$ cat src/rtl/seq_shifter.sv
// rtl/seq_shifter.sv - iterative shifter, one bit position per clock, done strobe on completion
module seq_shifter #(
    parameter int WIDTH = 8,
    parameter int SHW   = 3
) (
    input  logic             clk,
    input  logic             rstn,
    input  logic             start,
    input  logic [WIDTH-1:0] in,
    input  logic [SHW-1:0]   shamt,
    input  logic             dir,
    input  logic [1:0]       mode,
    output logic             busy,
    output logic             done,
    output logic [WIDTH-1:0] out
);
    typedef enum logic {
        IDLE  = 1'b0,
        SHIFT = 1'b1
    } state_t;

    localparam logic [1:0] MODE_ARITH = 2'b01;
    localparam logic [1:0] MODE_ROT   = 2'b10;

    state_t           state_q;
    logic [WIDTH-1:0] data_q;
    logic [WIDTH-1:0] data_d;
    logic [WIDTH-1:0] out_q;
    logic [SHW-1:0]   cnt_q;
    logic             dir_q;
    logic [1:0]       mode_q;
    logic             busy_q;
    logic             done_q;

    // One-bit step; mode 11 falls through to the logical case.
    always_comb begin
        data_d = data_q;
        if (dir_q) begin
            if (mode_q == MODE_ROT) begin
                data_d = {data_q[WIDTH-2:0], data_q[WIDTH-1]};
            end else begin
                data_d = {data_q[WIDTH-2:0], 1'b0};
            end
        end else begin
            if (mode_q == MODE_ARITH) begin
                data_d = {data_q[WIDTH-1], data_q[WIDTH-1:1]};
            end else if (mode_q == MODE_ROT) begin
                data_d = {data_q[0], data_q[WIDTH-1:1]};
            end else begin
                data_d = {1'b0, data_q[WIDTH-1:1]};
            end
        end
    end

    always_ff @(posedge clk) begin
        if (!rstn) begin
            state_q <= IDLE;
            data_q  <= '0;
            out_q   <= '0;
            cnt_q   <= '0;
            dir_q   <= 1'b0;
            mode_q  <= 2'b00;
            busy_q  <= 1'b0;
            done_q  <= 1'b0;
        end else begin
            done_q <= 1'b0;
            if (state_q == IDLE) begin
                if (start) begin
                    data_q  <= in;
                    cnt_q   <= shamt;
                    dir_q   <= dir;
                    mode_q  <= mode;
                    busy_q  <= 1'b1;
                    state_q <= SHIFT;
                end
            end else begin
                // A zero count still spends one cycle here so shamt=0 yields a done pulse.
                if (cnt_q != '0) begin
                    data_q <= data_d;
                    cnt_q  <= cnt_q - SHW'(1);
                end else begin
                    out_q   <= data_q;
                    done_q  <= 1'b1;
                    busy_q  <= 1'b0;
                    state_q <= IDLE;
                end
            end
        end
    end

    assign busy = busy_q;
    assign done = done_q;
    assign out  = out_q;

endmodule

$ cat config.mk
export PLATFORM = asap7
export DESIGN_NAME = seq_shifter
export DESIGN_NICKNAME = d
export VERILOG_FILES = /design/src/rtl/seq_shifter.sv
export SDC_FILE = /design/constraint.sdc
export NUM_CORES = 1
export LEC_CHECK = 0
export ABC_AREA = 1
export BUFFER_PORTS_ARGS = -buffer_cell BUFx4_ASAP7_75t_R
export CORE_MARGIN = 1.5
export CORE_UTILIZATION = 25
export CORNER = TC
export DETAILED_ROUTE_END_ITERATION = 16
export PLACE_DENSITY = 0.56
export SLEW_MARGIN = 0
export SYNTH_ARGS = -nofsm -noshare
export SYNTH_HDL_FRONTEND = slang
export SYNTH_SLANG_ARGS = --single-unit
$ cat constraint.sdc
# times in ps, capacitances in fF
create_clock -name clk -period 410 [get_ports clk]
set_input_delay 61.5 -clock clk [delete_from_list [all_inputs] [get_ports clk]]
set_output_delay 61.5 -clock clk [all_outputs]
set_load 10 [all_outputs]
# ---- Word-level counts from Yosys, hierarchy flattened
# Index checks and enable logic that the tools add are counted.
dict set report totals {
  ff_bits 25
  in_bits 17
  output_inout_bits 10
  wordCells 42
}
dict set report op_classes {
  n_addsub 1
  eq_ne 5
  mux 17
  n_bitwise 2
  n_reduce_logical 8
}
# operator count
set ops {}
lappend ops {{$mux W8} 6}
lappend ops {{$reduce_and A2 Y1} 5}
lappend ops {{$mux W3} 3}
lappend ops {{$mux W1} 8}
lappend ops {{$ne A3 B3 Y1 const B} 1}
lappend ops {{$reduce_and A3 Y1} 1}
lappend ops {{$reduce_bool A3 Y1} 1}
lappend ops {{$sub A3 B1 Y3 const B} 1}
lappend ops {{$eq A2 B1 Y1 const B} 1}
lappend ops {{$eq A2 B2 Y1 const B} 1}
lappend ops {{$ne A2 B1 Y1 const B} 1}
lappend ops {{$ne A2 B2 Y1 const B} 1}
lappend ops {{$not A1 Y1} 2}
lappend ops {{$reduce_bool A2 Y1} 1}

# ---- Logic depth before layout (Yosys ltp)
# Gate-level depths: netlist (run 1).
dict set report depth {
  depth_word 6
  ltp_mapped 8
  mapped_depth_nobuf 6
}

# ---- Worst setup path before layout (run 1)
# Ideal clock, no wire load.
dict set report synth_timing {
  path_type {register -> register}
  start {reg cnt_q[0]}
  end {reg busy_q, in the netlist busy}
  setup_time_ps 20.5
  arrival_ps 196.1
  required_ps 389.5
  setup_slack_ps 193.4
  stages_incl_launch_ff 6
  path_buffers 0
  synth_period_minus_slack_ps 216.6
  path_cell_list {DFFHQNx1 NAND2x1 NOR2x1 NAND2x1 NAND2x1 AOI21x1}
}
dict set report synth_via {
  elab_chain_len 3
}
# item line_no
set synth_lines {}
lappend synth_lines {{start, declared} 29} ;# logic [SHW-1:0] cnt_q;
lappend synth_lines {{start signal, assigned} 70} ;# cnt_q <= shamt;
lappend synth_lines {{start signal, assigned} 80} ;# cnt_q <= cnt_q - SHW'(1);
lappend synth_lines {{$reduce_bool A3 Y1} 78} ;# if (cnt_q != '0) begin
lappend synth_lines {{$ne A2 B2 Y1 (no source line)} n/a}
lappend synth_lines {{$reduce_and A2 Y1 (no source line)} n/a}
lappend synth_lines {{end signal, assigned} 63} ;# busy_q <= 1'b0;
lappend synth_lines {{end signal, assigned} 73} ;# busy_q <= 1'b1;
lappend synth_lines {{end signal, assigned} 84} ;# busy_q <= 1'b0;
lappend synth_lines {{end, declared} 32} ;# logic busy_q;
# Every way passes these cells.
# A chain may end at the register's enable or synchronous reset.

# ---- Worst setup path in the final report (run 1)
dict set report layout_timing {
  start {reg state_q}
  end {reg out_q[1], in the netlist out[1]}
}
dict set report layout_via {
  elab_chain_len 1
}
# item line_no
set layout_lines {}
lappend layout_lines {{start, declared} 25} ;# state_t state_q;
lappend layout_lines {{start signal, assigned} 57} ;# state_q <= IDLE;
lappend layout_lines {{start signal, assigned} 74} ;# state_q <= SHIFT;
lappend layout_lines {{start signal, assigned} 85} ;# state_q <= IDLE;
lappend layout_lines {{$reduce_and A2 Y1 (no source line)} n/a}
lappend layout_lines {{end signal, assigned} 82} ;# out_q <= data_q;
lappend layout_lines {{end, declared} 28} ;# logic [WIDTH-1:0] out_q;
# Every way passes these cells.

==> run summary, run 1 <==
power density cells = 8085 nW/um2
Buf/Inv on CP = 2
#FFs+latches synth = 25
area fraction in compound gates after synthesis = 0.2762
post-synthesis xor/xnor area fraction = 0.007954
Yosys warnings = 1
CTS clock-pin slew for the worst setup and hold paths = 46 ps
Req. time, crit path = 448 ps
DR WL/cell = 1.472 um
largest family of logic cells by synthesized area = compound AO/OA/AOI/OAI gates
Critical Path End Type = flop
max cap viols = 0
Critical R2R Launch = state_q
number of port buffers = 26
Top Usage Layer GRT = M2
clk sinks = 25
vias per cell = 5.103
die area = 143.5 um2
GRT Residual Overflow = 0
Final min period = 292.9 ps
Static Leakage = 19.89 nW
vias in the first global route = 1306
Worst setup SP type = flop
FF-to-FF setup slack = 117 ps
Hold Path Depth = 3
maximum operating frequency = 3414 MHz
HP Start = shamt[2]
largest net degree at the start of global routing = 19
WS Path Type = reg -> reg
CORE AREA = 77.45 um2
fraction of layout cells with a size suffix above 1 = 0.2287
IO Pins = 27
Crit path max-delay family = flip-flops
Post-DRT Antenna Nets = 0
H-tree depth = 1
Final Cycle Share = 0.7145
CTS tree = built
clock skew = 5.607 ps
GRT M3 Usage = 0.05518
residual DRC count = 0
register area share after synthesis = 0.3615
final setup margin = 117.1 ps
drt total wl = 371 um
M4 WL = 27 um
number of distinct library cells after synthesis = 22
Tot GR Track Use = 0.03375
routed length on M2 = 171 um
CP max stage delay = 94 ps
crit path cell chain = INVx2, BUFx3, NAND2x1, NAND2x1, OAI21x1
vias = 1286
syn nets = 182
Final Non-Filler Cells = 252
status = finished, final reports clean
crit path DAT = 331 ps
slowest CP cell = DFFHQNx1
DR WL M3 = 157 um
row count = 32
clock root cell = BUFx2
FILL cells = 398
post-CTS setup buffer count = 0
# hold bufs at CTS = 0
TritonCTS buffer count = 3
# setup viols final = 0
dpl cells = 248
Cells after Synth = 165
1st-iter DRT viols = 24
starting density of the core = 0.2604
post-cts resize count = 0
Fin. Hold Viols = 0
hpwl dp = 299.7 um
diode count = 0
max-slew violations = 0
adder and majority gate portion of the synthesized area = 0
clock latency on the worst-skew pair = 53 ps
worst-path fanout max = 18
Worst R2R Path Depth = 5
GP Congestion = 0.4864
nets = 206
die height = 11.98 um
first-pass GRT wire length = 643 um
Pwr Total = 198.9 uW
Die Width = 11.98 um
Hold WS = 29.80 ps
largest area contributor in the netlist = DFFHQNx1
final setup TNS = 0 ps
routing usage on M4 = 0.01514
area share of and/or/nand/nor cells after synthesis = 0.2625
Crit path top cell by count = NAND2x1
Avg Cell Area, Syn = 0.1222 um2
Mapped Area = 20.16 um2
Max VDD drop = 1.662 mV
share of the synthesized area in the top cell type = 0.3615
clk buf depth = 2
RSZ-0062 raised after global routing = no
drt pass-1 iters = 2
Area Overhead vs Synth = 21.98%
Hold WC Path Type = in -> reg
Synth area leaders = DFFHQNx1 (36%), NOR2x1 (12%), OAI21x1 (11%)
Worst Hold Path EP = cnt_q[2]
reg-to-reg critical path endpoint = out[1]
Slew headroom = 0.4646
global routing usage on M2 = 0.08460
pre-CTS setup slack = 123.9 ps
Slew @ Worst Pin = 171.3 ps
[per-layer routing]
metal	part of all wire	vias up
M1	-	571
M2	0.46	655
M3	0.42	44
M4	0.073	16
M5	0.040	0
M6	0	0
M7	0	-
[how the worst max path moves through the flow]
| stage | startpoint | to | slack [ps] | depth (start not counted) |
|---|---|---|---|---|
| floorplan | cnt_q[0] | busy | 193 | 5 |
| global placement | state_q | busy | 129 | 5 |
| detailed placement | state_q | busy | 124 | 5 |
| CTS | state_q | out[1] | 115 | 5 |
| global route | state_q | out[5] | 103 | 5 |
| finish | state_q | out[1] | 117 | 5 |
[power breakdown]
| part | switching, mW | internal (mW) | total (mW) |
|---|---|---|---|
| logic | 0.0326 | 0.0216 | 0.0541 |
| clock network | 0.0239 | 0.0317 | 0.0556 |
| registers | 0.00846 | 0.0807 | 0.0891 |
[registers in the layout, summed over array words and instances, names as in the netlist]
register / count
dir_q: 1
data_q: 8
done: 1
state_q: 1
mode_q: 2
busy: 1
cnt_q: 3
out: 8
[cell type report]
| class | count | area (um2) | share of cell area |
|---|---|---|---|
| Timing Repair Buffer | 27 | 2.741 | 0.1114 |
| Inverter | 23 | 1.021 | 0.04149 |
| Multi-Input combinational cell | 109 | 11.02 | 0.4481 |
| Tap cell | 64 | 1.866 | 0.07587 |
| Sequential cell | 25 | 7.290 | 0.2964 |
| Clock buffer | 4 | 0.6561 | 0.02667 |
[Yosys cell counts]
cell / count
NOR2x1: 28
DFFHQNx1: 25
INVx1: 22
NAND2x1: 19
OAI21x1: 19
AOI21x1: 15
AO21x1: 10
OA21x2: 6
BUFx3: 4
OR4x1: 3
BUFx6f: 2
NAND3x1: 2
AND2x2: 1
AND2x4: 1
AND3x1: 1
BUFx2: 1
BUFx4f: 1
INVx2: 1
NOR2x2: 1
OA211x2: 1
OR3x1: 1
XOR2x2: 1
[per-stage QoR]
stage	instance area (um2)	util
floorplan	20.16	-
finish	24.60	0.3176
global route	24.60	0.3176
CTS	24.60	0.3176
detailed placement	23.94	0.3091
global placement	23.94	0.3091
[logic make-up after synthesis]
logic type	Yosys count
buf+inv	31
xor+xnor	1
compound gates	51
simple gates	57
flops	25
[worst reg2reg max path, stage by stage (launching register included)]
cell      delay [ps]
DFFHQNx1          94
INVx2             29
BUFx3             47
NAND2x1           39
NAND2x1           46
OAI21x1           23
[placed cells by master (no fill, tap or decap), types with 2 or more instances in the layout]
| cell | instances |
|---|---|
| DFFHQNx1 | 25 |
| NAND3x1 | 2 |
| OAI21x1 | 19 |
| INVx1 | 22 |
| OA21x2 | 6 |
| BUFx2 | 3 |
| AO21x1 | 10 |
| BUFx4 | 26 |
| NAND2x1 | 19 |
| NOR2x1 | 28 |
| OR4x1 | 3 |
| AOI21x1 | 15 |
No activity file was read; power rests on OpenSTA's default activity.
==> run 2, diff against run 1 <==
==> constraint.sdc (replaced) <==
# times in ps, capacitances in fF
create_clock -name clk -period 290 [get_ports clk]
set_input_delay 43.5 -clock clk [delete_from_list [all_inputs] [get_ports clk]]
set_output_delay 43.5 -clock clk [all_outputs]
set_load 10 [all_outputs]
==> run 2 against run 1 <==
  * Power is 43% higher
  * Register-to-register slack worse by 66 ps
  * Worst setup slack worse by 66 ps
  * Via count is 3.0% higher
  * Critical path depth stayed put
  * Wire length is 2.7% lower
  * Sequential share of layout area is 0.48 points lower
  * Final cell count is 1.6% higher
  * Clock skew is 0.41 ps lower
  * First-iteration DRC count is 83% lower
  * Sequential cell count stayed put
  * Design area is 1.7% higher
  * Critical path type unchanged
==> run summary, run 2 (synthesis gave the netlist of run 1 again) <==
nets = 210
vias = 1324
Tot GR Track Use = 0.03191
Crit path max-delay family = simple AND/OR/NAND/NOR gates
clock root cell = BUFx2
drt pass-1 iters = 2
Area Overhead vs Synth = 24.01%
vias per cell = 5.172
Final min period = 238.6 ps
CORE AREA = 77.45 um2
TritonCTS buffer count = 3
WS Path Type = reg -> reg
IO Pins = 27
Worst R2R Path Depth = 5
Slew @ Worst Pin = 106.6 ps
die area = 143.5 um2
# hold bufs at CTS = 0
Post-DRT Antenna Nets = 0
post-cts resize count = 0
die height = 11.98 um
clock skew = 5.200 ps
instance count on the critical path = 5
CP max stage delay = 80 ps
# setup viols final = 0
first-pass GRT wire length = 606 um
commonest non-fill, non-tap cell in the layout = NOR2x1
Crit path top cell by count = NAND2x1
vias in the first global route = 1277
diode count = 0
maximum operating frequency = 4191 MHz
starting density of the core = 0.2604
FILL cells = 394
number of port buffers = 26
max-slew violations = 0
row count = 32
pre-CTS setup slack = 55.93 ps
GP Congestion = 0.5021
CTS clock-pin slew for the worst setup and hold paths = 47 ps
largest net degree at the start of global routing = 17
RSZ-0062 raised after global routing = no
clk buf depth = 2
dpl cells = 252
slowest CP cell = DFFHQNx1
residual DRC count = 0
final setup TNS = 0 ps
launch point of the worst path = cnt_q[0]
clock latency on the worst-skew pair = 52 ps
1st-iter DRT viols = 4
DR WL/cell = 1.410 um
final setup margin = 51.42 ps
worst-path fanout max = 9
Worst setup SP type = flop
crit path DAT = 276 ps
Buf/Inv on CP = 0
crit path cell chain = NAND2x1, NOR2x1, NAND2x1, NAND2x1, AOI21x1
reg-to-reg critical path endpoint = busy
FF-to-FF setup slack = 51 ps
Max VDD drop = 3.286 mV
Die Width = 11.98 um
Hold WC Path Type = in -> reg
CTS tree = built
Final Non-Filler Cells = 256
post-CTS setup buffer count = 0
Critical R2R Launch = cnt_q[0]
Static Leakage = 20.50 nW
Req. time, crit path = 327 ps
most frequent cells in the layout = NOR2x1 (28), BUFx4 (26), DFFHQNx1 (25)
GRT Residual Overflow = 0
Slew headroom = 0.6670
HP Start = dir
fin util = 0.3229
clk sinks = 25
Fin. Hold Viols = 0
drt total wl = 361 um
Final Cycle Share = 0.8227
crit path to = busy
max cap viols = 0
Critical Path End Type = flop
hpwl dp = 295.8 um
fraction of layout cells with a size suffix above 1 = 0.2448
power density cells = 11350 nW/um2
status = finished, final reports clean
H-tree depth = 1
## run 2: routing by layer
layer	vias up	wire, um	track usage
M1	579	-	-
M2	676	164	0.07612
M3	54	148	0.05290
M4	15	28	0.01514
M5	0	20	0.01306
M6	0	0	0
M7	-	0	0
## run 2: worst reg2reg max path, stage by stage, from the launching register on
cell and delay [ps]:
DFFHQNx1 80, NAND2x1 35, NOR2x1 19, NAND2x1 23
NAND2x1 43, AOI21x1 24
## run 2: through the flow
stage	instance area, um2	hold slack (ps)	total power [mW]
2_1_floorplan	20.16	50.17	0.1963
3_3_place_gp	24.35	51.59	0.2110
3_5_place_dp	24.35	51.96	0.2110
4_1_cts	25.00	11.17	0.2862
5_1_grt	25.00	8.796	0.2929
6_report	25.00	12.70	0.2839
## run 2: power breakdown
part | switching (mW) | total [mW] | internal (mW)
combinational | 0.0496 | 0.0823 | 0.0327
clock | 0.0335 | 0.0784 | 0.0449
sequential | 0.00911 | 0.123 | 0.114
total | 0.0922 | 0.284 | 0.192
## run 2: worst min path at each step
stage	slack [ps]	depth (start not counted)	to
final	13	2	dir_q
after floorplan	50	1	out[2]
after CTS	11	2	dir_q
after global placement	52	1	out[0]
after global routing	9	2	dir_q
after detailed placement	52	1	out[2]
## run 2: area by class of cell
class | instances | area [um2] | share of cell area
multi-input cells | 109 | 11.02 | 0.4408
flip-flops and latches | 25 | 7.290 | 0.2915
repair buffers | 31 | 3.149 | 0.1259
well taps | 64 | 1.866 | 0.07464
inverters | 23 | 1.021 | 0.04082
clock buffers | 4 | 0.6561 | 0.02624
==> run 3, diff against run 2 <==
--- a/config.mk
+++ b/config.mk
@@ -11,7 +11,7 @@
 export CORE_UTILIZATION = 25
 export CORNER = TC
 export DETAILED_ROUTE_END_ITERATION = 16
-export PLACE_DENSITY = 0.56
+export PLACE_DENSITY = 0.57
 export SLEW_MARGIN = 0
 export SYNTH_ARGS = -nofsm -noshare
 export SYNTH_HDL_FRONTEND = slang
==> constraint.sdc (replaced) <==
# times in ps, capacitances in fF
create_clock -name clk -period 190 [get_ports clk]
set_input_delay 28.5 -clock clk [delete_from_list [all_inputs] [get_ports clk]]
set_output_delay 28.5 -clock clk [all_outputs]
set_load 10 [all_outputs]
==> run 3 against run 2 <==
  * The run now ends with negative setup slack unresolved
  * Non-clock buffer count rose by 31
  * Clock power rose by 9.9%
  * Sequential share of layout area fell by 3.3 points
  * Via count rose by 12%
  * Combinational power rose by 91%
  * Critical endpoint is now out[1]
  * Largest cell class unchanged
==> run summary, run 3 (synthesis gave the netlist of run 1 again) <==
status = complete, but fails checks
violations in the final reports = negative setup slack
Final Cycle Share = 1.060
Static Leakage = 25.89 nW
clock skew = 5.102 ps
dpl cells = 267
row count = 32
# setup viols final = 19
die area = 143.5 um2
max cap viols = 0
die height = 11.98 um
worst-path fanout max = 6
Req. time, crit path = 242 ps
Die Width = 11.98 um
vias = 1487
TritonCTS buffer count = 3
GRT Residual Overflow = 0
nets = 242
diode count = 0
Area Overhead vs Synth = 39.63%
fin util = 0.3635
clock root cell = BUFx2
vias in the first global route = 1466
drt total wl = 397 um
Tot GR Track Use = 0.03374
RSZ-0062 raised after global routing = yes
CTS clock-pin slew for the worst setup and hold paths = 42 ps
Worst R2R Path Depth = 6
crit path to = out[1]
clk sinks = 25
Critical R2R Launch = cnt_q[0]
residual DRC count = 0
Slew @ Worst Pin = 73.24 ps
reg-to-reg critical path endpoint = out[1]
Post-DRT Antenna Nets = 0
Final min period = 201.4 ps
largest net degree at the start of global routing = 16
first-pass GRT wire length = 650 um
power density cells = 15260 nW/um2
fraction of layout cells with a size suffix above 1 = 0.3616
M4 WL = 27 um
crit path DAT = 254 ps
starting density of the core = 0.2604
clock latency on the worst-skew pair = 50 ps
CORE AREA = 77.45 um2
WS Path Type = reg -> reg
vias per cell = 5.163
maximum operating frequency = 4965 MHz
Worst setup SP type = flop
Multi-input gate area = 11.28 um2
FF-to-FF setup slack = -11 ps
IO Pins = 27
FILL cells = 404
launch point of the worst path = cnt_q[0]
most frequent cells in the layout = NOR2x1 (28), BUFx3 (28), DFFHQNx1 (25)
drt pass-1 iters = 2
Hold WC Path Type = in -> reg
max-slew violations = 0
DR WL/cell = 1.378 um
Max VDD drop = 3.322 mV
Critical Path End Type = flop
hpwl dp = 315.9 um
clk buf depth = 2
routed length on M2 = 170 um
1st-iter DRT viols = 34
number of port buffers = 26
H-tree depth = 1
Fin. Hold Viols = 0
register area = 7.290 um2
DR WL M3 = 186 um
CTS tree = built
Slew headroom = 0.7711
GP Congestion = 0.4947
Final Non-Filler Cells = 288
final setup margin = -11.39 ps
run 3: cell count changes in the layout (fill, tap and decap cells not counted), sizes merged:
cell / before / now
NAND2: 19 / 20
BUF: 35 / 66
run 3: critical path: stages (launching register included):
cell,delay (ps)
DFFHQNx1,71
NAND2x1,26
NOR2x1,19
NAND2x2,26
NOR2x2,26
NAND2x1,22
OAI21x1,13
run 3: layout make-up:
class | count | share of cell area
multi-input combinational | 110 | 0.4008
tap | 64 | 0.06629
clock buffer | 4 | 0.01502
sequential | 25 | 0.2589
inverter | 23 | 0.03625
timing repair buffer | 62 | 0.2227
run 3: stage by stage:
step	area (um2)	worst slack (ps)	total power [mW]	TNS, ps	hold slack (ps)
final	28.15	-11.39	0.4295	-164.9	10.70
after global routing	28.15	-18.50	0.4437	-316.3	7.931
after CTS	27.60	-11.97	0.4278	-164.8	9.322
after detailed placement	25.89	-14.96	0.3382	-206.1	52.29
after global placement	25.89	-12.86	0.3380	-192.8	51.86
after floorplan	20.25	-20.00	0.3007	-307.6	36.67
run 3: layer usage:
| metal | part of all wire | GRT usage | vias to the layer above |
|---|---|---|---|
| M3 | 0.47 | 0.06510 | 47 |
| M1 | - | - | 644 |
| M7 | 0 | 0 | - |
| M4 | 0.068 | 0.01351 | 14 |
| M5 | 0.030 | 0.01056 | 0 |
| M2 | 0.43 | 0.07473 | 782 |
| M6 | 0 | 0 | 0 |
run 3: what timing repair did:
item / in CTS / in global routing
hold buffers: 3 / 0
pin swaps: 4 / 5
setup buffers: 10 / 2
gates resized for setup: 4 / 12
endpoints found under the setup margin: 30 / 33
cloned: 1 / 1
endpoints found under the hold margin: 3 / 0
run 3: how the worst min path moves through the flow:
stage                  start         to  slack, ps  cells after the start
finish               mode[1]  mode_q[1]         11                      2
global route         mode[1]  mode_q[1]          8                      2
CTS                  mode[1]  mode_q[1]          9                      2
detailed placement    out[2]     out[2]         52                      1
global placement      out[6]     out[6]         52                      1
floorplan           shamt[2]   cnt_q[2]         37                      2
run 3: power by group:
group / internal, mW / switching, mW / leakage, nW
clock: 0.0385 / 0.0478 / 0.512
combinational: 0.0715 / 0.0857 / 19.8
sequential: 0.174 / 0.0120 / 5.61
total: 0.284 / 0.145 / 25.9
